`config.mk`:
```
export PLATFORM = asap7
export DESIGN_NAME = dma_copy_engine
export DESIGN_NICKNAME = d
export VERILOG_FILES = /design/src/rtl/dma_pkg.sv /design/src/rtl/dma_regfile.sv /design/src/rtl/dma_copy_engine.sv
export SDC_FILE = /design/constraint.sdc
export NUM_CORES = 1
export LEC_CHECK = 0
export BUFFER_PORTS_ARGS = -buffer_cell BUFx4_ASAP7_75t_R
export CORE_AREA = 2.5 2.5 30.2 19.4
export CORNER = BC
export CTS_BUF_LIST = BUFx16f_ASAP7_75t_R
export DETAILED_ROUTE_END_ITERATION = 7
export DIE_AREA = 0 0 32.7 21.9
export PLACE_DENSITY_LB_ADDON = 0.3
export SETUP_SLACK_MARGIN = 40.0
export SKIP_LAST_GASP = 1
export SYNTH_ARGS = -nofsm -noshare
export SYNTH_HDL_FRONTEND = slang
export SYNTH_SLANG_ARGS = --single-unit
```
`constraint.sdc`:
```
# times in ps, capacitances in fF
create_clock -name clk_i -period 210 [get_ports clk_i]
set_clock_uncertainty 15 [all_clocks]
set_input_delay 31.5 -clock clk_i [delete_from_list [all_inputs] [get_ports clk_i]]
set_output_delay 31.5 -clock clk_i [all_outputs]
set_load 1 [all_outputs]
```
`src/rtl/dma_pkg.sv`:
```
// Shared types and register map for the word-copy DMA engine.
// State encoding, register indices, CTRL/STATUS bit positions.
package dma_pkg;

  typedef enum logic [2:0] {
    S_IDLE,
    S_RD_REQ,
    S_RD_WAIT,
    S_WR_REQ,
    S_WR_WAIT
  } dma_state_t;

  localparam int REG_SRC    = 0;
  localparam int REG_DST    = 1;
  localparam int REG_LEN    = 2;
  localparam int REG_CTRL   = 3;
  localparam int REG_STATUS = 4;
  localparam int REG_COUNT  = 5;

  localparam int CTRL_START  = 0;
  localparam int CTRL_ABORT  = 1;
  localparam int CTRL_IRQ_EN = 2;

  localparam int ST_BUSY    = 0;
  localparam int ST_DONE    = 1;
  localparam int ST_ERR     = 2;
  localparam int ST_ABORTED = 3;

  function automatic logic [31:0] be_merge(
    input logic [31:0] old,
    input logic [31:0] wd,
    input logic [3:0]  be
  );
    logic [31:0] r;
    r = old;
    for (int i = 0; i < 4; i++) begin
      if (be[i]) r[8*i +: 8] = wd[8*i +: 8];
    end
    return r;
  endfunction

endpackage

```
`src/rtl/dma_regfile.sv`:
```
// Slave register window of the DMA engine: decode, storage, W1C status.
// DMA_IRQ_EN adds the writable CTRL.IRQ_EN bit and the irq output.
module dma_regfile
  import dma_pkg::*;
#(
  parameter int WORD_ADDR_BITS = 4,
  parameter int LEN_BITS       = 16
) (
  input  logic                      clk,
  input  logic                      rst_n,
  input  logic [WORD_ADDR_BITS-1:0] read_addr,
  input  logic                      oe,
  output logic [31:0]               data_out,
  output logic                      data_valid,
  input  logic [WORD_ADDR_BITS-1:0] write_addr,
  input  logic [31:0]               data_in,
  input  logic [3:0]                be,
  input  logic                      we,
  output logic                      wack,
  input  logic                      busy,
  input  logic [LEN_BITS-1:0]       count,
  input  logic                      done_set,
  input  logic                      err_set,
  input  logic                      abort_set,
  input  logic                      clr_status,
  output logic [31:0]               src,
  output logic [31:0]               dst,
  output logic [LEN_BITS-1:0]       len,
  output logic                      start_req,
  output logic                      abort_req
`ifdef DMA_IRQ_EN
  ,
  output logic                      irq
`endif
);

  logic wr_src, wr_dst, wr_len;
  logic wr_ctrl, wr_stat;
  logic clr_done, clr_err, clr_abt;
  logic done_q, err_q, abt_q;
  logic irq_en_q;
  logic [31:0] rd_mux;

  assign wr_src  = we && (write_addr == WORD_ADDR_BITS'(REG_SRC));
  assign wr_dst  = we && (write_addr == WORD_ADDR_BITS'(REG_DST));
  assign wr_len  = we && (write_addr == WORD_ADDR_BITS'(REG_LEN));
  assign wr_ctrl = we && (write_addr == WORD_ADDR_BITS'(REG_CTRL)) && be[0];
  assign wr_stat = we && (write_addr == WORD_ADDR_BITS'(REG_STATUS)) && be[0];

  assign clr_done = wr_stat & data_in[ST_DONE];
  assign clr_err  = wr_stat & data_in[ST_ERR];
  assign clr_abt  = wr_stat & data_in[ST_ABORTED];

  always_comb begin
    rd_mux = '0;
    case (read_addr)
      WORD_ADDR_BITS'(REG_SRC):    rd_mux = src;
      WORD_ADDR_BITS'(REG_DST):    rd_mux = dst;
      WORD_ADDR_BITS'(REG_LEN):    rd_mux = 32'(len);
      WORD_ADDR_BITS'(REG_CTRL):   rd_mux[CTRL_IRQ_EN] = irq_en_q;
      WORD_ADDR_BITS'(REG_STATUS): rd_mux[3:0] = {abt_q, err_q, done_q, busy};
      WORD_ADDR_BITS'(REG_COUNT):  rd_mux = 32'(count);
      default: ;
    endcase
  end

  always_ff @(posedge clk or negedge rst_n) begin
    if (!rst_n) begin
      data_out   <= '0;
      data_valid <= 1'b0;
      wack       <= 1'b0;
      start_req  <= 1'b0;
      abort_req  <= 1'b0;
      src        <= '0;
      dst        <= '0;
      len        <= '0;
      done_q     <= 1'b0;
      err_q      <= 1'b0;
      abt_q      <= 1'b0;
    end else begin
      data_valid <= oe;
      data_out   <= oe ? rd_mux : '0;
      wack       <= we;
      start_req  <= wr_ctrl & data_in[CTRL_START];
      abort_req  <= wr_ctrl & data_in[CTRL_ABORT];
      // Programming registers are frozen for the whole transfer
      if (wr_src && !busy) src <= be_merge(src, data_in, be) & 32'hFFFF_FFFC;
      if (wr_dst && !busy) dst <= be_merge(dst, data_in, be) & 32'hFFFF_FFFC;
      if (wr_len && !busy) begin
        for (int i = 0; i < LEN_BITS; i++) begin
          if (be[i/8]) len[i] <= data_in[i];
        end
      end
      // Hardware set beats a same-cycle W1C
      done_q <= done_set  | (done_q & ~(clr_done | clr_status));
      err_q  <= err_set   | (err_q  & ~(clr_err  | clr_status));
      abt_q  <= abort_set | (abt_q  & ~(clr_abt  | clr_status));
    end
  end

`ifdef DMA_IRQ_EN
  always_ff @(posedge clk or negedge rst_n) begin
    if (!rst_n) begin
      irq_en_q <= 1'b0;
    end else if (wr_ctrl) begin
      irq_en_q <= data_in[CTRL_IRQ_EN];
    end
  end

  assign irq = done_q & irq_en_q;
`else
  assign irq_en_q = 1'b0;
`endif

endmodule

```
`src/rtl/dma_copy_engine.sv`:
```
// Word-copy DMA: slave register window plus a single-outstanding bus master.
// Define DMA_IRQ_EN to get the irq_o done interrupt.
module dma_copy_engine
  import dma_pkg::*;
#(
  parameter int WORD_ADDR_BITS = 4,
  parameter int LEN_BITS       = 16
) (
  input  logic                      clk_i,
  input  logic                      rst_ni,
  input  logic [WORD_ADDR_BITS-1:0] READ_ADDR,
  input  logic                      OE,
  output logic [31:0]               DATA_OUT,
  output logic                      DATA_VALID,
  input  logic [WORD_ADDR_BITS-1:0] WRITE_ADDR,
  input  logic [31:0]               DATA_IN,
  input  logic [3:0]                BE,
  input  logic                      WE,
  output logic                      WACK,
  output logic                      m_req_o,
  input  logic                      m_gnt_i,
  input  logic                      m_rvalid_i,
  input  logic                      m_err_i,
  output logic                      m_we_o,
  output logic [3:0]                m_be_o,
  output logic [31:0]               m_addr_o,
  output logic [31:0]               m_wdata_o,
  input  logic [31:0]               m_rdata_i
`ifdef DMA_IRQ_EN
  ,
  output logic                      irq_o
`endif
);

  logic start_req, abort_req;
  logic done_set, err_set, abort_set;
  logic clr_status, busy;
  logic [31:0] src, dst;
  logic [LEN_BITS-1:0] len;

  dma_state_t state_q, state_d;
  logic [31:0] src_ptr, dst_ptr, dbuf_q;
  logic [LEN_BITS-1:0] count_q;
  logic abort_pend_q, abort_now, last_beat;
  logic launch, rd_cap, wr_adv;
  logic rd_ph, wr_ph;

  dma_regfile #(
    .WORD_ADDR_BITS(WORD_ADDR_BITS),
    .LEN_BITS      (LEN_BITS)
  ) u_regfile (
    .clk       (clk_i),
    .rst_n     (rst_ni),
    .read_addr (READ_ADDR),
    .oe        (OE),
    .data_out  (DATA_OUT),
    .data_valid(DATA_VALID),
    .write_addr(WRITE_ADDR),
    .data_in   (DATA_IN),
    .be        (BE),
    .we        (WE),
    .wack      (WACK),
    .busy      (busy),
    .count     (count_q),
    .done_set  (done_set),
    .err_set   (err_set),
    .abort_set (abort_set),
    .clr_status(clr_status),
    .src       (src),
    .dst       (dst),
    .len       (len),
    .start_req (start_req),
    .abort_req (abort_req)
`ifdef DMA_IRQ_EN
    ,
    .irq       (irq_o)
`endif
  );

  assign busy      = state_q != S_IDLE;
  assign abort_now = abort_pend_q | abort_req;
  assign last_beat = count_q == LEN_BITS'(1);

  assign rd_ph = (state_q == S_RD_REQ) | (state_q == S_RD_WAIT);
  assign wr_ph = (state_q == S_WR_REQ) | (state_q == S_WR_WAIT);

  assign m_req_o   = (state_q == S_RD_REQ) | (state_q == S_WR_REQ);
  assign m_we_o    = wr_ph;
  assign m_be_o    = {4{busy}};
  assign m_addr_o  = rd_ph ? src_ptr : (wr_ph ? dst_ptr : '0);
  assign m_wdata_o = wr_ph ? dbuf_q : '0;

  always_comb begin
    state_d    = state_q;
    done_set   = 1'b0;
    err_set    = 1'b0;
    abort_set  = 1'b0;
    clr_status = 1'b0;
    launch     = 1'b0;
    rd_cap     = 1'b0;
    wr_adv     = 1'b0;
    unique case (state_q)
      S_IDLE: begin
        if (start_req) begin
          if (len != '0) begin
            launch     = 1'b1;
            clr_status = 1'b1;
            state_d    = S_RD_REQ;
          end else begin
            done_set = 1'b1;
          end
        end
      end
      S_RD_REQ: begin
        if (m_gnt_i) state_d = S_RD_WAIT;
      end
      S_RD_WAIT: begin
        if (m_rvalid_i) begin
          if (m_err_i) begin
            err_set = 1'b1;
            state_d = S_IDLE;
          end else begin
            rd_cap = 1'b1;
            if (abort_now) begin
              abort_set = 1'b1;
              state_d   = S_IDLE;
            end else begin
              state_d = S_WR_REQ;
            end
          end
        end
      end
      S_WR_REQ: begin
        if (m_gnt_i) state_d = S_WR_WAIT;
      end
      S_WR_WAIT: begin
        if (m_rvalid_i) begin
          if (m_err_i) begin
            err_set = 1'b1;
            state_d = S_IDLE;
          end else begin
            wr_adv = 1'b1;
            // A completed final word counts as done even if abort is pending
            if (last_beat) begin
              done_set = 1'b1;
              state_d  = S_IDLE;
            end else if (abort_now) begin
              abort_set = 1'b1;
              state_d   = S_IDLE;
            end else begin
              state_d = S_RD_REQ;
            end
          end
        end
      end
      default: state_d = S_IDLE;
    endcase
  end

  always_ff @(posedge clk_i or negedge rst_ni) begin
    if (!rst_ni) begin
      state_q      <= S_IDLE;
      abort_pend_q <= 1'b0;
      src_ptr      <= '0;
      dst_ptr      <= '0;
      dbuf_q       <= '0;
      count_q      <= '0;
    end else begin
      state_q      <= state_d;
      abort_pend_q <= (state_d != S_IDLE) & (abort_pend_q | (abort_req & busy));
      if (launch) begin
        src_ptr <= src;
        dst_ptr <= dst;
        count_q <= len;
      end else if (wr_adv) begin
        src_ptr <= src_ptr + 32'd4;
        dst_ptr <= dst_ptr + 32'd4;
        count_q <= count_q - LEN_BITS'(1);
      end
      if (rd_cap) dbuf_q <= m_rdata_i;
    end
  end

endmodule

```
`asap7_excerpts/config.mk`:
```
# Excerpt of asap7/config.mk
# A value set with ?= is a default, which the design's own settings replace.
export DONT_USE_CELLS          = *x1p*_ASAP7* *xp*_ASAP7*
export DONT_USE_CELLS          += SDF* ICG*
export IO_PLACER_H             ?= M4
export IO_PLACER_V             ?= M5
export PLACE_DENSITY ?= 0.60
export MIN_ROUTING_LAYER       ?= M2
export MIN_CLK_ROUTING_LAYER   ?= M4
export MAX_ROUTING_LAYER       ?= M7
```
`asap7_excerpts/tech.lef`:
```
# Excerpt of asap7/lef/asap7_tech_1x_201209.lef
LAYER M1
  TYPE ROUTING ;
  DIRECTION VERTICAL ;
  PITCH 0.036 ;
  WIDTH 0.018 ;
END M1
LAYER M2
  TYPE ROUTING ;
  DIRECTION HORIZONTAL ;
  WIDTH 0.018 ;
  PITCH 0.045 0.036 ;
END M2
LAYER M3
  TYPE ROUTING ;
  DIRECTION VERTICAL ;
  PITCH 0.036 ;
  WIDTH 0.018 ;
END M3
LAYER M4
  TYPE ROUTING ;
  DIRECTION HORIZONTAL ;
  PITCH 0.048 ;
  WIDTH 0.024 ;
END M4
LAYER M5
  TYPE ROUTING ;
  DIRECTION VERTICAL ;
  PITCH 0.048 ;
  WIDTH 0.024 ;
END M5
LAYER M6
  TYPE ROUTING ;
  DIRECTION HORIZONTAL ;
  PITCH 0.064 ;
  WIDTH 0.032 ;
END M6
LAYER M7
  TYPE ROUTING ;
  DIRECTION VERTICAL ;
  PITCH 0.064 ;
  WIDTH 0.032 ;
  TYPE ROUTING ;
  DIRECTION VERTICAL ;
END M7
# Excerpt of asap7/lef/asap7sc7p5t_28_R_1x_220121a.lef
SITE asap7sc7p5t
  CLASS CORE ;
  SIZE 0.054 BY 0.270 ;
END asap7sc7p5t
```
`asap7_excerpts/setRC.tcl`:
```
# Excerpt of asap7/setRC.tcl
# Resistance in kohm and capacitance in fF, per um of wire. Final timing uses extracted values instead.
set_layer_rc -layer M2 -resistance 4.62311E-02 -capacitance 1.84542E-01
set_layer_rc -layer M3 -resistance 3.63251E-02 -capacitance 1.53955E-01
set_layer_rc -layer M4 -resistance 2.03083E-02 -capacitance 1.89434E-01
set_layer_rc -layer M5 -resistance 1.93005E-02 -capacitance 1.71593E-01
set_layer_rc -layer M6 -resistance 1.18619E-02 -capacitance 1.76146E-01
set_layer_rc -layer M7 -resistance 1.25311E-02 -capacitance 1.47030E-01
set_wire_rc -signal -resistance 3.23151E-02 -capacitance 1.73323E-01
set_wire_rc -clock -resistance 5.13971E-02 -capacitance 1.44549E-01
```
`asap7_excerpts/cells.lib`:
```
/* Excerpt of the cell library that the flow read, with its values unchanged. Cells: for some kinds
   of gate, the type with the most total area after synthesis of the first run. It also covers part
   of the worst setup path after layout of the first run. Some of that path's arcs have their delay
   table, in full. The other tables are samples, cut to their first index points. All files have the
   units and conditions of the first. Other cells, attributes and tables are omitted. */
/* asap7/lib/NLDM/asap7sc7p5t_AO_RVT_FF_nldm_211120.lib.gz */
library (asap7sc7p5t_AO_RVT_FF_nldm_211120) {
  delay_model : table_lookup;
  capacitive_load_unit (1,ff);
  leakage_power_unit : "1pW";
  time_unit : "1ps";
  voltage_unit : "1V";
  input_threshold_pct_fall : 50;
  input_threshold_pct_rise : 50;
  nom_temperature : 0;
  nom_voltage : 0.77;
  output_threshold_pct_fall : 50;
  output_threshold_pct_rise : 50;
  slew_lower_threshold_pct_fall : 10;
  slew_lower_threshold_pct_rise : 10;
  slew_upper_threshold_pct_fall : 90;
  slew_upper_threshold_pct_rise : 90;
  operating_conditions (PVT_0P77V_0C) {
    process : 1;
    temperature : 0;
    voltage : 0.77;
  }
  cell (AO21x1_ASAP7_75t_R) {
    area : 0.08748;
    leakage_power () {
      value : 82.0151;
    }
    pin (Y) {
      direction : output;
      function : "(A1 * A2) + (B)";
      max_capacitance : 46.08;
    }
    pin (A1) {
      direction : input;
      capacitance : 0.620008;
    }
    pin (A2) {
      direction : input;
      capacitance : 0.634173;
    }
    pin (B) {
      direction : input;
      capacitance : 0.634463;
    }
  }
}
/* asap7/lib/NLDM/asap7sc7p5t_INVBUF_RVT_FF_nldm_220122.lib.gz */
library (asap7sc7p5t_INVBUF_RVT_FF_nldm_211120) {
  lu_table_template (delay_template_7x7_x1) {
    variable_1 : input_net_transition;
    variable_2 : total_output_net_capacitance;
  }
  cell (INVx5_ASAP7_75t_R) {
    area : 0.10206;
    pin (Y) {
      direction : output;
      function : "!A";
      max_capacitance : 184.32;
      timing () {
        related_pin : "A";
        timing_sense : negative_unate;
        timing_type : combinational;
        cell_rise (delay_template_7x7_x1) {
          index_1 ("5, 10, 20, 40, 80, 160, 320");
          index_2 ("2.88, 5.76, 11.52, 23.04, 46.08, 92.16, 184.32");
          values ( \
            "4.66341, 6.25112, 9.39835, 15.57, 27.9205, 52.5381, 101.83", \
            "5.95016, 7.91316, 11.0604, 17.2807, 29.599, 54.2044, 103.497", \
            "7.76345, 10.3755, 14.3689, 20.7439, 32.9083, 57.5818, 106.967", \
            "10.2751, 13.7184, 19.1328, 27.262, 40.0194, 64.739, 113.874", \
            "13.8298, 18.3732, 25.7223, 36.6503, 53.0296, 78.6271, 127.775", \
            "19.0546, 25.2255, 34.7286, 49.5907, 71.4266, 104.524, 155.611", \
            "26.9671, 35.004, 47.7473, 67.4815, 96.847, 141.231, 207.627" \
          );
        }
      }
    }
    pin (A) {
      direction : input;
      capacitance : 3.22842;
    }
  }
}
/* asap7/lib/NLDM/asap7sc7p5t_OA_RVT_FF_nldm_211120.lib.gz */
library (asap7sc7p5t_OA_RVT_FF_nldm_211120) {
  cell (OAI22x1_ASAP7_75t_R) {
    area : 0.1458;
    leakage_power () {
      value : 120.078;
    }
    pin (Y) {
      direction : output;
      function : "(!A1 * !A2) + (!B1 * !B2)";
      max_capacitance : 46.08;
    }
    pin (A1) {
      direction : input;
      capacitance : 1.19764;
    }
    pin (A2) {
      direction : input;
      capacitance : 1.33519;
    }
    pin (B1) {
      direction : input;
      capacitance : 1.10439;
    }
    pin (B2) {
      direction : input;
      capacitance : 1.24926;
    }
  }
}
/* asap7/lib/NLDM/asap7sc7p5t_SIMPLE_RVT_FF_nldm_211120.lib.gz */
library (asap7sc7p5t_SIMPLE_RVT_FF_nldm_250407) {
  lu_table_template (delay_template_7x7) {
    variable_1 : input_net_transition;
    variable_2 : total_output_net_capacitance;
  }
  cell (NOR2x1_ASAP7_75t_R) {
    area : 0.08748;
    cell_leakage_power : 45.8729;
    leakage_power () {
      value : 45.8729;
    }
    pin (Y) {
      direction : output;
      function : "(!A * !B)";
      max_capacitance : 46.08;
    }
    pin (A) {
      direction : input;
      capacitance : 1.08944;
    }
    pin (B) {
      direction : input;
      capacitance : 1.10419;
    }
  }
  cell (OR3x1_ASAP7_75t_R) {
    area : 0.08748;
    pin (Y) {
      direction : output;
      function : "(A) + (B) + (C)";
      max_capacitance : 46.08;
      timing () {
        related_pin : "B";
        timing_sense : positive_unate;
        timing_type : combinational;
        cell_fall (delay_template_7x7) {
          index_1 ("5, 10, 20, 40, 80, 160, 320");
          index_2 ("0.72, 1.44, 2.88, 5.76, 11.52, 23.04, 46.08");
          values ( \
            "19.2169, 21.7814, 26.0397, 33.4254, 47.1044, 73.8192, 127.044", \
            "20.2748, 22.8326, 27.0857, 34.4821, 48.1633, 74.8882, 128.115", \
            "22.4748, 25.0305, 29.2927, 36.6892, 50.3726, 77.0935, 130.352", \
            "25.9875, 28.6273, 33.0291, 40.5594, 54.3197, 81.0686, 134.302", \
            "31.447, 34.216, 38.7115, 46.3394, 60.2711, 87.1582, 140.417", \
            "40.3625, 43.3191, 47.9924, 55.8124, 69.782, 96.7108, 150.181", \
            "54.7927, 58.0733, 63.2417, 71.4313, 85.6963, 112.686, 165.906" \
          );
        }
      }
    }
    pin (A) {
      direction : input;
      capacitance : 0.653695;
    }
    pin (B) {
      direction : input;
      capacitance : 0.613187;
    }
    pin (C) {
      direction : input;
      capacitance : 0.646268;
    }
  }
}
/* asap7/lib/NLDM/asap7sc7p5t_SEQ_RVT_FF_nldm_220123.lib */
library (asap7sc7p5t_SEQ_RVT_FF_nldm_220123) {
  power_lut_template (passive_power_template_7x1) {
    variable_1 : input_transition_time;
  }
  cell (DFFASRHQNx1_ASAP7_75t_R) {
    area : 0.37908;
    leakage_power () {
      value : 190.671;
    }
    pin (QN) {
      direction : output;
      function : "IQN";
      max_capacitance : 46.08;
    }
    pin (CLK) {
      direction : input;
      capacitance : 0.503152;
      internal_power () {
        when : "(!D * !RESETN * !SETN * !QN)";
        rise_power (passive_power_template_7x1) {
          index_1 ("5, 10");
          values ( \
            "0.3345, 0.32966" \
          );
        }
      }
    }
    pin (D) {
      direction : input;
      capacitance : 0.623429;
    }
    pin (RESETN) {
      direction : input;
      capacitance : 0.802909;
    }
    pin (SETN) {
      direction : input;
      capacitance : 1.16446;
    }
    ff (IQN,IQNN) {
      clear : "!SETN";
      clocked_on : "CLK";
      next_state : "!D";
      preset : "!RESETN";
    }
  }
}
```
After elaboration in Yosys (flattened, before gate mapping):

Cells that the tools add are included.

* add/sub/neg operators: 3
* $mul: 0
* divide/modulo/power cells: 0
* magnitude comparators: 0
* eq/ne operators: 13
* shifts and indexed selects: 0
* multiplexer cells: 49
* bitwise gates (word level): 24
* reduce and logical (&&, ||, !) cells: 29

Operators with widths (number)
* $mux W32: 8
* $pmux W28 S4: 1
* $add A32 B3 Y32 const B: 2
* $mux W16: 2
* $mux W1: 24
* $reduce_and A2 Y1: 10
* $mux W3: 6
* $eq A16 B1 Y1 const B: 1
* $reduce_bool A16 Y1: 1
* $sub A16 B1 Y16 const B: 1
* $pmux W3 S5: 1
* $eq A4 B2 Y1 const B: 3
* $eq A4 B3 Y1 const B: 3
* $or A1 B1 Y1: 11
* $and A1 B1 Y1: 10
* $logic_and A1 B1 Y1: 10
* $pmux W1 S5: 2
* $eq A4 B1 Y1 const B: 2
* $logic_not A4 Y1: 2
* $eq A3 B2 Y1 const B: 2
* $pmux W2 S3: 1
* $reduce_bool A3 Y1: 2
* $mux W2: 2
* $pmux W1 S2: 2
* other kinds (7): 9

* register bits after elaboration: 231
* latch bits: 0
* RAM bits: 0
* ROM bits: 0
* bits of input ports: 83
* output and inout port bits: 104
* word-level logic and storage cells: 142
* memories kept: 0

Logic depth before layout (Yosys ltp):

Gate-level depths: netlist of the first run.

* depth in word-level cells: 8
* depth in mapped cells: 9
* depth with buffers taken out: 6

By module:

From an unflattened synthesis of the first run, not the netlist that was laid out.

* cells, all modules: 1335
* area, all modules: 187.892 um^2

By module, submodules not included
* dma_copy_engine: times used 1, cells each 776, area an instance 105.997 um^2, sequential area each 43.973 um^2
* dma_regfile: times used 1, cells each 559, area an instance 81.896 um^2, sequential area each 43.594 um^2

Least setup slack after synthesis of the first run:

OpenSTA, ideal clock, no wires.

* kind: flip-flop to flip-flop
* from: register dst_ptr[2]
* to: register dst_ptr[30]
* setup time: 14.9 ps
* arrival: 206.5 ps
* required time: 180.1 ps
* slack: -26.4 ps
* cell stages (with the launch flop): 8
* path buffers: 2
* clock period less this slack: 236.4 ps
* cell sequence: DFFASRHQNx1 > OR4x1 > BUFx3 > OR4x1 > BUFx2 > NOR2x1 > AND5x1 > AO221x1

* longest elaborated chain between the ends: 3

RTL lines
* start: declaration: line dma_copy_engine.sv:42 `logic [31:0] src_ptr, dst_ptr, dbuf_q;`
* start signal: assignment: line dma_copy_engine.sv:173 `dst_ptr <= dst;`
* start signal: assignment: line dma_copy_engine.sv:177 `dst_ptr <= dst_ptr + 32'd4;`
* $add A32 B3 Y32: line dma_copy_engine.sv:177
* $mux W32: line dma_copy_engine.sv:175 `end else if (wr_adv) begin`
* $mux W32: line dma_copy_engine.sv:171 `if (launch) begin`

No other way between the ends. The select of a mux whose other input is x is not followed.
A chain may end at the register's enable or synchronous reset.

Final worst setup path of the first run:

* from: register state_q[1]
* to: output m_addr_o[13]

* longest elaborated chain between the ends: 4
* elaborated cells between the ends (all ways): 8
* classes of those cells: eq/ne (4); mux (2); bitwise (2)

RTL lines
* start: declaration: line dma_copy_engine.sv:41 `dma_state_t state_q, state_d;`
* start signal: assignment: line dma_copy_engine.sv:169 `state_q <= state_d;`
* $eq A3 B2 Y1 / $eq A3 B3 Y1 (equally long branches): line dma_copy_engine.sv:85 `assign wr_ph = (state_q == S_WR_REQ) | (state_q == S_WR_WAIT);`
* $or A1 B1 Y1: line dma_copy_engine.sv:85
* $mux W32: line dma_copy_engine.sv:90 `assign m_addr_o = rd_ph ? src_ptr : (wr_ph ? dst_ptr : '0);`
* $mux W32 (*): line dma_copy_engine.sv:90
* end: declaration: line dma_copy_engine.sv:26 `output logic [31:0] m_addr_o,`

Mark *: on every way between the ends. The rest lies on a longest branch, timed or not.

Cells and area after synthesis of the first run, for the excerpt's cell types:

Cells by type
* DFFASRHQNx1: number 227, total area 86.051 um^2
* AO21x1: number 158, total area 13.822 um^2
* NOR2x1: number 155, total area 13.559 um^2
* OAI22x1: number 58, total area 8.456 um^2
* OR3x1: number 35, total area 3.062 um^2
* other types (36): number 619, total area 56.789 um^2
* all cells: number 1252, total area 181.740 um^2

Cell delays on the worst setup path of the routed design of the first run:

With extracted wires. A load is pins plus wire; the timer also models wire resistance, so a delay can differ from the table's value at that load.

* kind: flip-flop to output port
* clock arrival at the launching flip-flop: 54.8 ps

Arcs
* DFFASRHQNx1: pins CLK to QN, edge in and out rise to fall, wire delay to the input 0.0 ps, slew at the input 18.1 ps, fanout 1, load 1.52 fF, arc delay 44.5 ps
* BUFx6f: pins A to Y, edge in and out fall to fall, wire delay to the input 0.1 ps, slew at the input 19.6 ps, fanout 3, load 3.89 fF, arc delay 16.8 ps
* BUFx6f: pins A to Y, edge in and out fall to fall, wire delay to the input 0.4 ps, slew at the input 7.3 ps, fanout 3, load 2.44 fF, arc delay 12.2 ps
* OR3x1: pins B to Y, edge in and out fall to fall, wire delay to the input 0.1 ps, slew at the input 5.4 ps, fanout 1, load 0.72 fF, arc delay 19.3 ps
* OA21x2: pins B to Y, edge in and out fall to fall, wire delay to the input 0.1 ps, slew at the input 8.5 ps, fanout 5, load 9.69 fF, arc delay 23.4 ps
* INVx5: pins A to Y, edge in and out fall to rise, wire delay to the input 1.0 ps, slew at the input 30.4 ps, fanout 17, load 13.83 fF, arc delay 14.6 ps
* AO32x1: pins B1 to Y, edge in and out rise to rise, wire delay to the input 7.7 ps, slew at the input 35.7 ps, fanout 1, load 1.78 fF, arc delay 28.0 ps
* BUFx4: pins A to Y, edge in and out rise to rise, wire delay to the input 0.4 ps, slew at the input 16.9 ps, fanout 1, load 1.43 fF, arc delay 20.3 ps

* arrival: 243.9 ps
* required time: 163.5 ps
* slack: -80.4 ps

==> key figures, run 1 <==
Synth
  • Largest family of logic cells by synthesized area: compound AO/OA/AOI/OAI gates
  • Synth unique cells: 41
  • Commonest register cell after synthesis: DFFASRHQNx1
  • Seq/Total Area, Yosys: 47.35%
  • Post-synthesis cell area: 181.7 um2
  • Cells after synthesis: 1252
  • Mean Syn Cell Area: 0.1452 um2
  • Synthesized-area fraction occupied by adder cells: 0%
  • FF+latch count, synth: 227
  • Yosys warning total: 1
  • Simple-gate share of the synthesized area: 19.23%
  • Xor/xnor share of the synthesized area: 1.853%
  • Area fraction in compound gates after synthesis: 23.64%
  • Ys async rst share: 100.0%

Clock network
  • CTS Buffer Depth: 3
  • CTS sink count: 227
  • CTS tree: built
  • Htree depth: 1
  • Worst-path clk slew: 18 ps
  • Worst skew pair latency: 55 ps
  • CTS buffer count: 13
  • Root Driver: BUFx16f

Placement
  • Half-perimeter wire length after placement: 4.217 mm
  • PortBufs: 184
  • GP Congestion: 0.5927
  • Placed cell areas: 234.9 um2

Final layout
  • N_diodes: 0
  • Commonest non-fill, non-tap cells in the layout: DFFASRHQNx1 (227), TIEHIx1 (227), BUFx3 (177)
  • Post-route cell area: 272.4 um2
  • Share of cells above drive strength 1: 46.67%
  • Layout Nets: 2132
  • Synthesis-to-layout area growth: 49.88%
  • Finished Core Util: 59.82%

Critical path
  • R2R setup slack: -53 ps
  • CP Capture Type: output port
  • Critical path required time: 164 ps
  • Crit start category: flop
  • Reg2Reg Depth: 10
  • Critical path type: flop to output port
  • CP arrival: 244 ps
  • R2R Path End: u_regfile.len[11]$_DFFE_PN0P_
  • Crit path max fanout: 17
  • RR Startpoint: state_q[1]$_DFF_PN0_

Job
  • Max cap viols: 0

Timing
  • Final setup TNS: -11629 ps
  • Worst slew pin tran: 170.0 ps
  • Final worst setup slack: -80.35 ps
  • RSZ-0062 raised after global routing: true
  • Achievable Freq: 3444 MHz
  • Final hold slack: 1.798 ps
  • Slew HR: 46.86%
  • Final period util: 138.3%
  • Final min period: 290.4 ps
  • Final Hold Vio Count: 0
  • Slew Limit Fails: 0
  • Final setup vio count: 256

GRT
  • Vias in the first global route: 14.55k
  • Global-route wire length before repair: 8.723 mm
  • Grt total ovfl: 0
  • Global Route Usage Sum: 9.591%
  • Largest net degree at the start of global routing: 59

Routing
  • Detailed Routing Iterations Pass 1: 4
  • DRT iter0 DRCs: 449
  • Drt drc: 0
  • Routed WL: 5.972 mm
  • Final antenna-violating net count: 0
  • Avg Vias per Cell: 7.418
  • WL per Instance: 2.705 um
  • Vias post-DR: 16.38k

Hold path
  • Worst hold path class: input port to flop
  • Hold path startpoint: DATA_IN[26]
  • Worst hold endpoint: u_regfile.dst[26]$_DFFE_PN0P_
  • Hold Crit Depth: 4

Floorplan
  • Starting density of the core: 39.91%
  • Die X: 32.70 um
  • Core ar.: 455.4 um2
  • Die Area: 716.1 um2
  • Die Y: 21.90 um
  • I/O Pins: 187
  • Std cell rows: 61

Power
  • Power Density: 25850 nW/um2
  • Pleak: 0.1768 uW
  • Peak VDD IR: 0.01077 V
  • Final Total Pwr: 7040 uW

Outcome
  • Status: complete, but fails checks
  • Failing checks: setup timing
-- what timing repair did --
| action | in CTS | in global routing |
|---|---|---|
| gates cloned | 29 | 3 |
| endpoints found under the hold margin | 149 | 0 |
| pin swaps | 66 | 60 |
| setup buffers | 48 | 19 |
| gates resized for setup | 218 | 72 |
| endpoints found under the setup margin | 266 | 279 |
| hold buffers | 160 | 0 |
-- sequential cells by signal, indices dropped and copies added (netlist names) --
signal and cells:
u_regfile.dst 30, abort_pend_q 1, dst_ptr 30, count_q 16
u_regfile.src 30, u_regfile.done_q 1, u_regfile.data_valid 1, state_q 3
dbuf_q 32, u_regfile.abort_req 1, u_regfile.len 16, u_regfile.data_out 32
u_regfile.start_req 1, src_ptr 30, u_regfile.err_q 1, u_regfile.wack 1
u_regfile.abt_q 1
-- kinds of logic (layout without fill, tap and decap cells) --
group                     Yosys count  after routing
xor gates and xnor gates           21             21
and+or+nand+nor                   376            383
buffers and inverters             248            816
AOI/OAI and AO/OA                 378            379
DFF                               227            227
other                               2            229
-- cell usage after synthesis (7+ instances only) --
cell         number  area, um2
AOI21x1          13      1.516
BUFx2            79      5.759
AO222x2          11      1.925
OAI21x1          24      2.799
XOR2x2           13      2.085
DFFASRHQNx1     227      86.05
OR2x2             7     0.6124
AND4x1           14      1.429
NOR2x1          155      13.56
OR4x1            46      4.695
AND2x2           28      2.449
AND5x1           12      1.400
AND3x1           21      1.837
OA21x2           44      4.491
OR3x1            35      3.062
OR5x1            11      1.283
INVx1           150      6.561
OAI22x1          58      8.456
AO221x1          15      2.187
NAND2x1          40      3.499
AO21x1          158      13.82
XNOR2x2           8      1.283
AO32x1           31      3.616
BUFx3            11     0.9623
-- metrics by stage --
| stage | instances | setup slack (ps) |
|---|---|---|
| 5_1_grt | 2208 | -86.43 |
| 3_5_place_dp | 1928 | -24.01 |
| 3_3_place_gp | 1928 | -21.86 |
| 2_1_floorplan | 1479 | -23.53 |
| 4_1_cts | 2186 | -77.27 |
| 6_report | 2208 | -80.35 |
-- worst max-delay path, cell delays in order (launching register included) --
cell and delay, ps:
DFFASRHQNx1 45, BUFx6f 17, BUFx6f 12, OR3x1 19, OA21x2 23, INVx5 15
AO32x1 28, BUFx4 20
-- layer usage --
metal	wire, um	track usage (%)
M2	2150	23.43
M3	2608	17.38
M4	1015	4.556
M5	189	1.825
M6	8	0
M7	0	0
-- final cells by class --
| cell class | count | area [um2] |
|---|---|---|
| Clock inverter | 8 | 0.4374 |
| Tap cell | 153 | 4.461 |
| Fill cell | 2205 | 183.0 |
| Clock buffer | 13 | 4.170 |
| Sequential cell | 227 | 86.05 |
| Inverter | 151 | 6.765 |
| Tie cell | 229 | 10.02 |
| Timing Repair Buffer | 644 | 68.16 |
| Multi-Input combinational cell | 783 | 92.34 |
-- where the power goes --
group	total [uW]	internal [uW]	switching [uW]
Combinational	2900	1640	1260
Sequential	2980	2250	722
Clock	1160	580	583
-- worst max path at each step --
stage / start / endpoint / cells past startpoint
6_report: state_q[1]$_DFF_PN0_ / m_addr_o[13] / 7
5_1_grt: state_q[1]$_DFF_PN0_ / m_addr_o[13] / 7
4_1_cts: state_q[1]$_DFF_PN0_ / m_addr_o[13] / 7
3_5_place_dp: state_q[0]$_DFF_PN0_ / src_ptr[9]$_DFFE_PN0P_ / 7
3_3_place_gp: state_q[0]$_DFF_PN0_ / m_addr_o[13] / 6
2_1_floorplan: dst_ptr[2]$_DFFE_PN0P_ / dst_ptr[15]$_DFFE_PN0P_ / 6
(Power assumes the default switching activity.)
==> inputs of run 2 (changes only) <==
--- a/config.mk
+++ b/config.mk
@@ -5,12 +5,12 @@
 export SDC_FILE = /design/constraint.sdc
 export NUM_CORES = 1
 export LEC_CHECK = 0
-export BUFFER_PORTS_ARGS = -buffer_cell BUFx4_ASAP7_75t_R
 export CORE_AREA = 2.5 2.5 30.2 19.4
 export CORNER = BC
 export CTS_BUF_LIST = BUFx16f_ASAP7_75t_R
 export DETAILED_ROUTE_END_ITERATION = 7
 export DIE_AREA = 0 0 32.7 21.9
+export DONT_BUFFER_PORTS = 1
 export PLACE_DENSITY_LB_ADDON = 0.3
 export SETUP_SLACK_MARGIN = 40.0
 export SKIP_LAST_GASP = 1
==> run 2 against run 1 <==
The flow still finishes with violations (setup timing). Flip-flop and latch count is the same. Worst setup slack gained 22 ps. Via count shrank 1.3%. Highest routed layer unchanged. Combinational power shrank 8.3%. Count of clock-buffer cells in the layout is the same. Non-clock buffer count shrank 58. Critical path type unchanged. Hold slack lost 0.22 ps.
==> key figures, run 2 (same netlist as run 1, synthesis figures left out) <==
Outcome
  • Status: complete, but fails checks (unchanged)
  • Failing checks: setup timing (unchanged)

Placement
  • Placed cell areas: 213.4 um2 (was 234.9 um2)
  • PortBufs: 0 (was 184)
  • GP Congestion: 0.5739 (was 0.5927)
  • DP Worst Slack: -26.82 ps (was -24.01 ps)
  • Half-perimeter wire length after placement: 3.981 mm (was 4.217 mm)

Floorplan
  • Die Y: 21.90 um (unchanged)
  • Die X: 32.70 um (unchanged)
  • Starting density of the core: 39.91% (unchanged)
  • Die Area: 716.1 um2 (unchanged)
  • Std cell rows: 61 (unchanged)
  • Core ar.: 455.4 um2 (unchanged)
  • I/O Pins: 187 (unchanged)

Critical path
  • Crit start category: flop (unchanged)
  • R2R setup slack: -47 ps (was -53 ps)
  • Reg2Reg Depth: 10 (unchanged)
  • CP Capture Type: output port (unchanged)
  • CP arrival: 222 ps (was 244 ps)
  • RR Startpoint: state_q[2]$_DFF_PN0_ (was state_q[1]$_DFF_PN0_)
  • Setup crit start: state_q[2]$_DFF_PN0_ (was state_q[1]$_DFF_PN0_)
  • Crit path max fanout: 9 (was 17)
  • Critical path required time: 164 ps (about the same)
  • R2R Path End: u_regfile.dst[31]$_DFFE_PN0P_ (was u_regfile.len[11]$_DFFE_PN0P_)
  • Critical path type: flop to output port (unchanged)

Routing
  • Drt drc: 0 (unchanged)
  • WL per Instance: 2.790 um (was 2.705 um)
  • Avg Vias per Cell: 7.516 (was 7.418)
  • DRT iter0 DRCs: 411 (was 449)
  • Vias post-DR: 16.16k (was 16.38k)
  • Routed WL: 5.999 mm (was 5.972 mm)
  • Detailed Routing Iterations Pass 1: 4 (unchanged)
  • Final antenna-violating net count: 0 (unchanged)

Clock network
  • Worst-path clk slew: 18 ps (about the same)
  • CTS sink count: 227 (unchanged)
  • CTS buffer count: 13 (unchanged)
  • Root Driver: BUFx16f (unchanged)
  • CTS tree: built (unchanged)
  • CTS Buffer Depth: 3 (unchanged)
  • Htree depth: 1 (unchanged)
  • Worst skew pair latency: 57 ps (was 55 ps)

GRT
  • GRT Max-Usage Layer: M2 (unchanged)
  • Global-route wire length before repair: 8.629 mm (was 8.723 mm)
  • Grt total ovfl: 0 (unchanged)
  • Largest net degree at the start of global routing: 228 (was 59)
  • M3 Resource Use GR: 17.60% (was 17.38%)
  • Vias in the first global route: 14.41k (was 14.55k)
  • Global Route Usage Sum: 9.528% (was 9.591%)
  • GR Layer Usage M2: 22.65% (was 23.43%)
  • M4 usage: 4.784% (was 4.556%)

Timing
  • Final worst setup slack: -58.14 ps (was -80.35 ps)
  • Slew Limit Fails: 0 (unchanged)
  • Achievable Freq: 3729 MHz (was 3444 MHz)
  • Final period util: 127.7% (was 138.3%)
  • Final hold slack: 1.574 ps (was 1.798 ps)
  • RSZ-0062 raised after global routing: true (unchanged)
  • Slew HR: 28.76% (was 46.86%)
  • Final setup vio count: 257 (was 256)
  • Final min period: 268.1 ps (was 290.4 ps)
  • Final Hold Vio Count: 0 (unchanged)
  • Worst slew pin tran: 228.0 ps (was 170.0 ps)

Final layout
  • Filler cell count in the final layout: 2203 (was 2205)
  • Layout Nets: 2074 (was 2132)
  • Commonest non-fill, non-tap cells in the layout: BUFx2 (300), DFFASRHQNx1 (227), TIEHIx1 (227) (was DFFASRHQNx1 (227), TIEHIx1 (227), BUFx3 (177))
  • N_diodes: 0 (unchanged)
  • Post-route cell area: 264.1 um2 (was 272.4 um2)
  • Most common cell after layout, fill and taps aside: BUFx2
  • Share of cells above drive strength 1: 45.47% (was 46.67%)
  • Synthesis-to-layout area growth: 45.30% (was 49.88%)
  • Finished Core Util: 57.99% (was 59.82%)
  • Largest regs: dbuf_q x32, u_regfile.data_out x32 (unchanged)

Hold path
  • Hold Crit Depth: 2 (was 4)
  • Worst hold path class: input port to flop (unchanged)
  • Hold path startpoint: OE (was DATA_IN[26])
  • Worst hold endpoint: u_regfile.data_valid$_DFF_PN0_ (was u_regfile.dst[26]$_DFFE_PN0P_)

Power
  • Pleak: 0.1688 uW (was 0.1768 uW)
  • Final Total Pwr: 6801 uW (was 7040 uW)
  • Power Density: 25760 nW/um2 (was 25850 nW/um2)
  • Peak VDD IR: 0.009816 V (was 0.01077 V)

Job
  • Max cap viols: 0 (unchanged)
run 2: cell types whose count changed in the layout (fill, tap and decap cells not counted), moves of 12 or more:
cell	change
BUFx3	-13
BUFx4	-135
BUFx4f	-29
BUFx12f	+12
BUFx6f	-33
BUFx2	+137
run 2: report_power, final:
group          total (uW)  switching [uW]  internal (uW)
combinational        2660            1210           1440
clock                1160             583            578
sequential           2980             725           2260
total                6800            2520           4280
run 2: repair_timing:
item | in CTS | in global routing
endpoints found under the hold margin | 378 | 84
pin swaps | 93 | 63
hold buffers | 293 | 4
gates resized for setup | 143 | 116
setup endpoints to repair | 259 | 260
setup buffers | 59 | 15
gates cloned | 32 | 5
run 2: final cells by class:
class	count	area [um2]	area share [%]
multi-input combinational	781	92.58	35.06
sequential	227	86.05	32.59
timing repair buffer	586	59.38	22.49
tie	229	10.02	3.793
inverter	151	6.780	2.567
tap	153	4.461	1.689
clock buffer	13	4.170	1.579
clock inverter	8	0.4228	0.1601
timing repair inverter	2	0.2041	0.07730
run 2: metrics by stage:
| step | std cells | TNS, ps |
|---|---|---|
| floorplan | 1479 | -889.0 |
| global placement | 1719 | -2243 |
| detailed placement | 1719 | -2392 |
| global route | 2150 | -11005 |
| CTS | 2124 | -7527 |
| finish | 2150 | -9621 |
run 2: worst max-delay path: stages, from the launching register on:
cell         delay, ps
DFFASRHQNx1         47
BUFx3               18
INVx3                6
OR3x1               19
OA21x2              17
BUFx6f              19
BUFx24              22
OAI22x1             13
run 2: worst max path at each step:
stage          depth (start not counted)  slack, ps                      end
3_5_place_dp                           6        -27  src_ptr[29]$_DFFE_PN0P_
3_3_place_gp                           6        -23  src_ptr[29]$_DFFE_PN0P_
5_1_grt                                7        -67              m_addr_o[6]
4_1_cts                                7        -56             m_addr_o[10]
2_1_floorplan                          6        -24  dst_ptr[15]$_DFFE_PN0P_
6_report                               7        -58              m_addr_o[5]
run 2: metal layers:
| layer | wire length, um | vias up | part of all wire [%] |
|---|---|---|---|
| M2 | 2137 | 8880 | 36 |
| M6 | 2 | 0 | 0.033 |
| M4 | 1016 | 188 | 17 |
| M7 | 0 | - | 0 |
| M5 | 192 | 6 | 3.2 |
| M3 | 2651 | 1470 | 44 |
| M1 | - | 5615 | - |
==> inputs of run 3 (changes only) <==
--- a/config.mk
+++ b/config.mk
@@ -5,15 +5,17 @@
 export SDC_FILE = /design/constraint.sdc
 export NUM_CORES = 1
 export LEC_CHECK = 0
-export CORE_AREA = 2.5 2.5 30.2 19.4
+export CORE_AREA = 2.5 2.5 30.6 19.6
 export CORNER = BC
 export CTS_BUF_LIST = BUFx16f_ASAP7_75t_R
 export DETAILED_ROUTE_END_ITERATION = 7
-export DIE_AREA = 0 0 32.7 21.9
+export DIE_AREA = 0 0 33.1 22.1
 export DONT_BUFFER_PORTS = 1
 export PLACE_DENSITY_LB_ADDON = 0.3
 export SETUP_SLACK_MARGIN = 40.0
 export SKIP_LAST_GASP = 1
 export SYNTH_ARGS = -nofsm -noshare
 export SYNTH_HDL_FRONTEND = slang
+export SYNTH_HIERARCHICAL = 1
+export SYNTH_MINIMUM_KEEP_SIZE = 0
 export SYNTH_SLANG_ARGS = --single-unit
==> run 3 against run 2 <==
The flow finishes with violations (hold timing, setup timing). Via count is 1.7% higher. Critical path type unchanged. Hold slack worse by 8.6 ps. Final cell count is 3.4% higher. Die area is 2.1% higher. Global-route usage is 0.065 points lower. Critical endpoint is now m_wdata_o[5]. Largest cell class unchanged. Combinational power is 14% higher.
==> key figures, run 3 <==
Floorplan
  • Core ar.: 469.2 um2 (was 455.4 um2)
  • Die Y: 22.10 um (was 21.90 um)
  • Die X: 33.10 um (was 32.70 um)
  • Die Area: 731.5 um2 (was 716.1 um2)
  • Starting density of the core: 40.05% (was 39.91%)
  • I/O Pins: 187 (unchanged)
  • Std cell rows: 62 (was 61)

Timing
  • Final setup vio count: 262 (was 257)
  • Final Hold Vio Count: 4 (was 0)
  • Slew HR: 8.826% (was 28.76%)
  • Slew Limit Fails: 0 (unchanged)
  • Worst slew pin tran: 291.8 ps (was 228.0 ps)
  • RSZ-0062 raised after global routing: true (unchanged)
  • Final hold slack: -6.985 ps (was 1.574 ps)
  • Final period util: 129.5% (was 127.7%)
  • Final worst setup slack: -61.91 ps (was -58.14 ps)
  • Achievable Freq: 3678 MHz (was 3729 MHz)
  • Final min period: 271.9 ps (was 268.1 ps)

Critical path
  • CP arrival: 225 ps (was 222 ps)
  • R2R Path End: dst_ptr[18]$_DFFE_PN0P_ (was u_regfile.dst[31]$_DFFE_PN0P_)
  • Crit start category: flop (unchanged)
  • Crit-path leading delay family: buffers and inverters (unchanged)
  • R2R setup slack: -41 ps (was -47 ps)
  • Cell chain of the critical path: BUFx3 -> OR3x1 -> OA21x2 -> BUFx6f -> BUFx12f -> BUFx12f -> NOR2x2 (was BUFx3 -> INVx3 -> OR3x1 -> OA21x2 -> BUFx6f -> BUFx24 -> OAI22x1)
  • CP dominant cell by count: BUFx12f
  • Crit path max fanout: 5 (was 9)
  • RR Startpoint: u_regfile/len[12]$_DFFE_PN0P_ (was state_q[2]$_DFF_PN0_)
  • Critical path required time: 164 ps (about the same)
  • CP Capture Type: output port (unchanged)
  • Reg2Reg Depth: 9 (was 10)
  • CP max stage cell: DFFASRHQNx1 (unchanged)
  • WP buf/inv: 4 (unchanged)
  • CP max stage delay: 52 ps (was 47 ps)
  • Critical path type: flop to output port (unchanged)

Placement
  • PortBufs: 0 (unchanged)
  • GP Congestion: 0.5765 (was 0.5739)
  • DP Cell Count: 1822 (was 1719)
  • Half-perimeter wire length after placement: 4.123 mm (was 3.981 mm)

Power
  • Peak VDD IR: 0.01302 V (was 0.009816 V)
  • Final Total Pwr: 7155 uW (was 6801 uW)
  • Pleak: 0.1798 uW (was 0.1688 uW)
  • Power Density: 26770 nW/um2 (was 25760 nW/um2)

Synth
  • Top-area cell type share of the netlist area: 46.61% (was 47.35%)
  • Yosys warning total: 33 (was 1)
  • Synth cell count leaders: DFFASRHQNx1 (231), INVx1 (199), AO21x1 (127) (was DFFASRHQNx1 (227), AO21x1 (158), NOR2x1 (155))
  • FF+latch count, synth: 231 (was 227)
  • Seq/Total Area, Yosys: 46.61% (was 47.35%)
  • Area leader, netlist: DFFASRHQNx1 (unchanged)
  • Cells after synthesis: 1335 (was 1252)
  • Commonest register cell after synthesis: DFFASRHQNx1 (unchanged)
  • Ys async rst share: 100.0% (unchanged)
  • Count leader, synth: DFFASRHQNx1 (unchanged)
  • Top post-synthesis cells by area: DFFASRHQNx1 (47%), AO21x1 (5.9%), INVx1 (4.6%), OA21x2 (4.6%), NOR2x1 (4.5%) (was DFFASRHQNx1 (47%), AO21x1 (7.6%), NOR2x1 (7.5%), OAI22x1 (4.7%), INVx1 (3.6%))
  • Synth unique cells: 41 (unchanged)
  • Post-synthesis cell area: 187.9 um2 (was 181.7 um2)
  • Mean Syn Cell Area: 0.1407 um2 (was 0.1452 um2)

Routing
  • Drt drc: 0 (unchanged)
  • WL per Instance: 2.714 um (was 2.790 um)
  • Avg Vias per Cell: 7.394 (was 7.516)
  • Detailed Routing Iterations Pass 1: 4 (unchanged)
  • DRT iter0 DRCs: 483 (was 411)
  • Final antenna-violating net count: 0 (unchanged)
  • Routed WL: 6.034 mm (was 5.999 mm)
  • Vias post-DR: 16.44k (was 16.16k)

Clock network
  • CTS tree: built (unchanged)
  • Worst skew pair latency: 55 ps (was 57 ps)
  • Worst-path clk slew: 15 ps (was 18 ps)
  • Htree depth: 1 (unchanged)
  • Root Driver: BUFx16f (unchanged)
  • CTS sink count: 231 (was 227)
  • CTS buffer count: 14 (was 13)
  • CTS Buffer Depth: 3 (unchanged)

GRT
  • Grt total ovfl: 0 (unchanged)
  • Global Route Usage Sum: 9.463% (was 9.528%)
  • Largest net degree at the start of global routing: 232 (was 228)
  • Global-route wire length before repair: 8.717 mm (was 8.629 mm)
  • Vias in the first global route: 14.42k (was 14.41k)

Final layout
  • Commonest non-fill, non-tap cells in the layout: BUFx2 (301), DFFASRHQNx1 (231), TIEHIx1 (231) (was BUFx2 (300), DFFASRHQNx1 (227), TIEHIx1 (227))
  • N_diodes: 0 (unchanged)
  • Post-Layout Cell Count: 2223 (was 2150)
  • Share of cells above drive strength 1: 45.19% (was 45.47%)
  • Synthesis-to-layout area growth: 42.22% (was 45.30%)
  • Most common cell after layout, fill and taps aside: BUFx2 (unchanged)
  • Layout Nets: 2145 (was 2074)

Outcome
  • Failing checks: hold timing, setup timing (was setup timing)
  • Status: complete, but fails checks (unchanged)

Job
  • Max cap viols: 0 (unchanged)

Hold path
  • Worst hold path class: input port to asynchronous set/reset pin (was input port to flop)
run 3: final cells by class:
| cell class | instances | area (um2) |
|---|---|---|
| repair buffers | 577 | 59.33 |
| multi-input cells | 801 | 90.76 |
| flip-flops and latches | 231 | 87.57 |
| repair inverters | 2 | 0.2041 |
| well taps | 156 | 4.549 |
| inverters | 200 | 9.113 |
| tie cells | 235 | 10.28 |
| clock buffers | 15 | 4.811 |
| clock inverters | 6 | 0.6124 |
| fillers | 2244 | 201.9 |
run 3: layer usage:
| metal | GRT usage [%] | vias to the layer above | wire length [um] |
|---|---|---|---|
| M1 | - | 5768 | - |
| M2 | 23.06 | 9109 | 2213 |
| M3 | 17.52 | 1389 | 2680 |
| M4 | 3.826 | 164 | 910 |
| M5 | 1.893 | 6 | 224 |
| M6 | 0 | 0 | 4 |
| M7 | 0 | - | 0 |
run 3: what timing repair did:
action / CTS / global route
endpoints found under the setup margin: 266 / 266
endpoints found under the hold margin: 375 / 52
setup buffers: 39 / 14
hold buffers: 292 / 7
pin swaps: 95 / 31
gates cloned: 25 / 2
gates resized for setup: 186 / 71
run 3: how the worst max path moves through the flow:
stage	startpoint	end	slack (ps)	depth (start not counted)
after floorplan	src_ptr[2]$_DFFE_PN0P_	src_ptr[9]$_DFFE_PN0P_	-31	7
after detailed placement	u_regfile/len[11]$_DFFE_PN0P_	dst_ptr[28]$_DFFE_PN0P_	-28	8
after global routing	state_q[2]$_DFF_PN0_	m_addr_o[14]	-69	6
final	state_q[2]$_DFF_PN0_	m_wdata_o[5]	-62	7
after global placement	u_regfile/len[13]$_DFFE_PN0P_	dst_ptr[0]$_DFFE_PN0P_	-27	9
after CTS	state_q[0]$_DFF_PN0_	m_addr_o[14]	-61	7
run 3: cell families (layout without fill, tap and decap cells):
kind of cell           count (synthesis)  in the layout  share of synthesized area, %
AND/OR/NAND/NOR                      413            414                         20.28
AO/OA/AOI/OAI                        369            369                         22.12
buffers and inverters                301            800                         9.389
flip-flops                           231            231                         46.61
XOR/XNOR                              18             18                         1.536
other                                  3            235                       0.06984
run 3: report_power, final:
part	switching (uW)	leakage, uW	total [uW]	internal [uW]
Clock	614	0.00519	1280	667
Sequential	619	0.0263	2840	2220
Combinational	1370	0.148	3030	1660
run 3: per-stage QoR:
stage          TNS, ps  utilization (%)  setup slack, ps  instance area [um2]
2_1_floorplan    -1783                -           -31.16                206.7
6_report         -8640            56.96           -61.91                267.2
5_1_grt         -10101            56.96           -69.37                267.2
3_3_place_gp     -2864            46.58           -26.81                218.5
4_1_cts          -7984            55.53           -61.48                260.5
3_5_place_dp     -2966            46.58           -28.47                218.5
run 3: worst reg2reg max path, stage delays in order (launching register included):
cell and delay, ps:
DFFASRHQNx1 43, INVx1 10, OR4x1 26, OR5x1 35
OAI21x1 13, BUFx6f 22, BUFx12f 20, BUFx12f 19
AO21x1 16, AO221x1 18
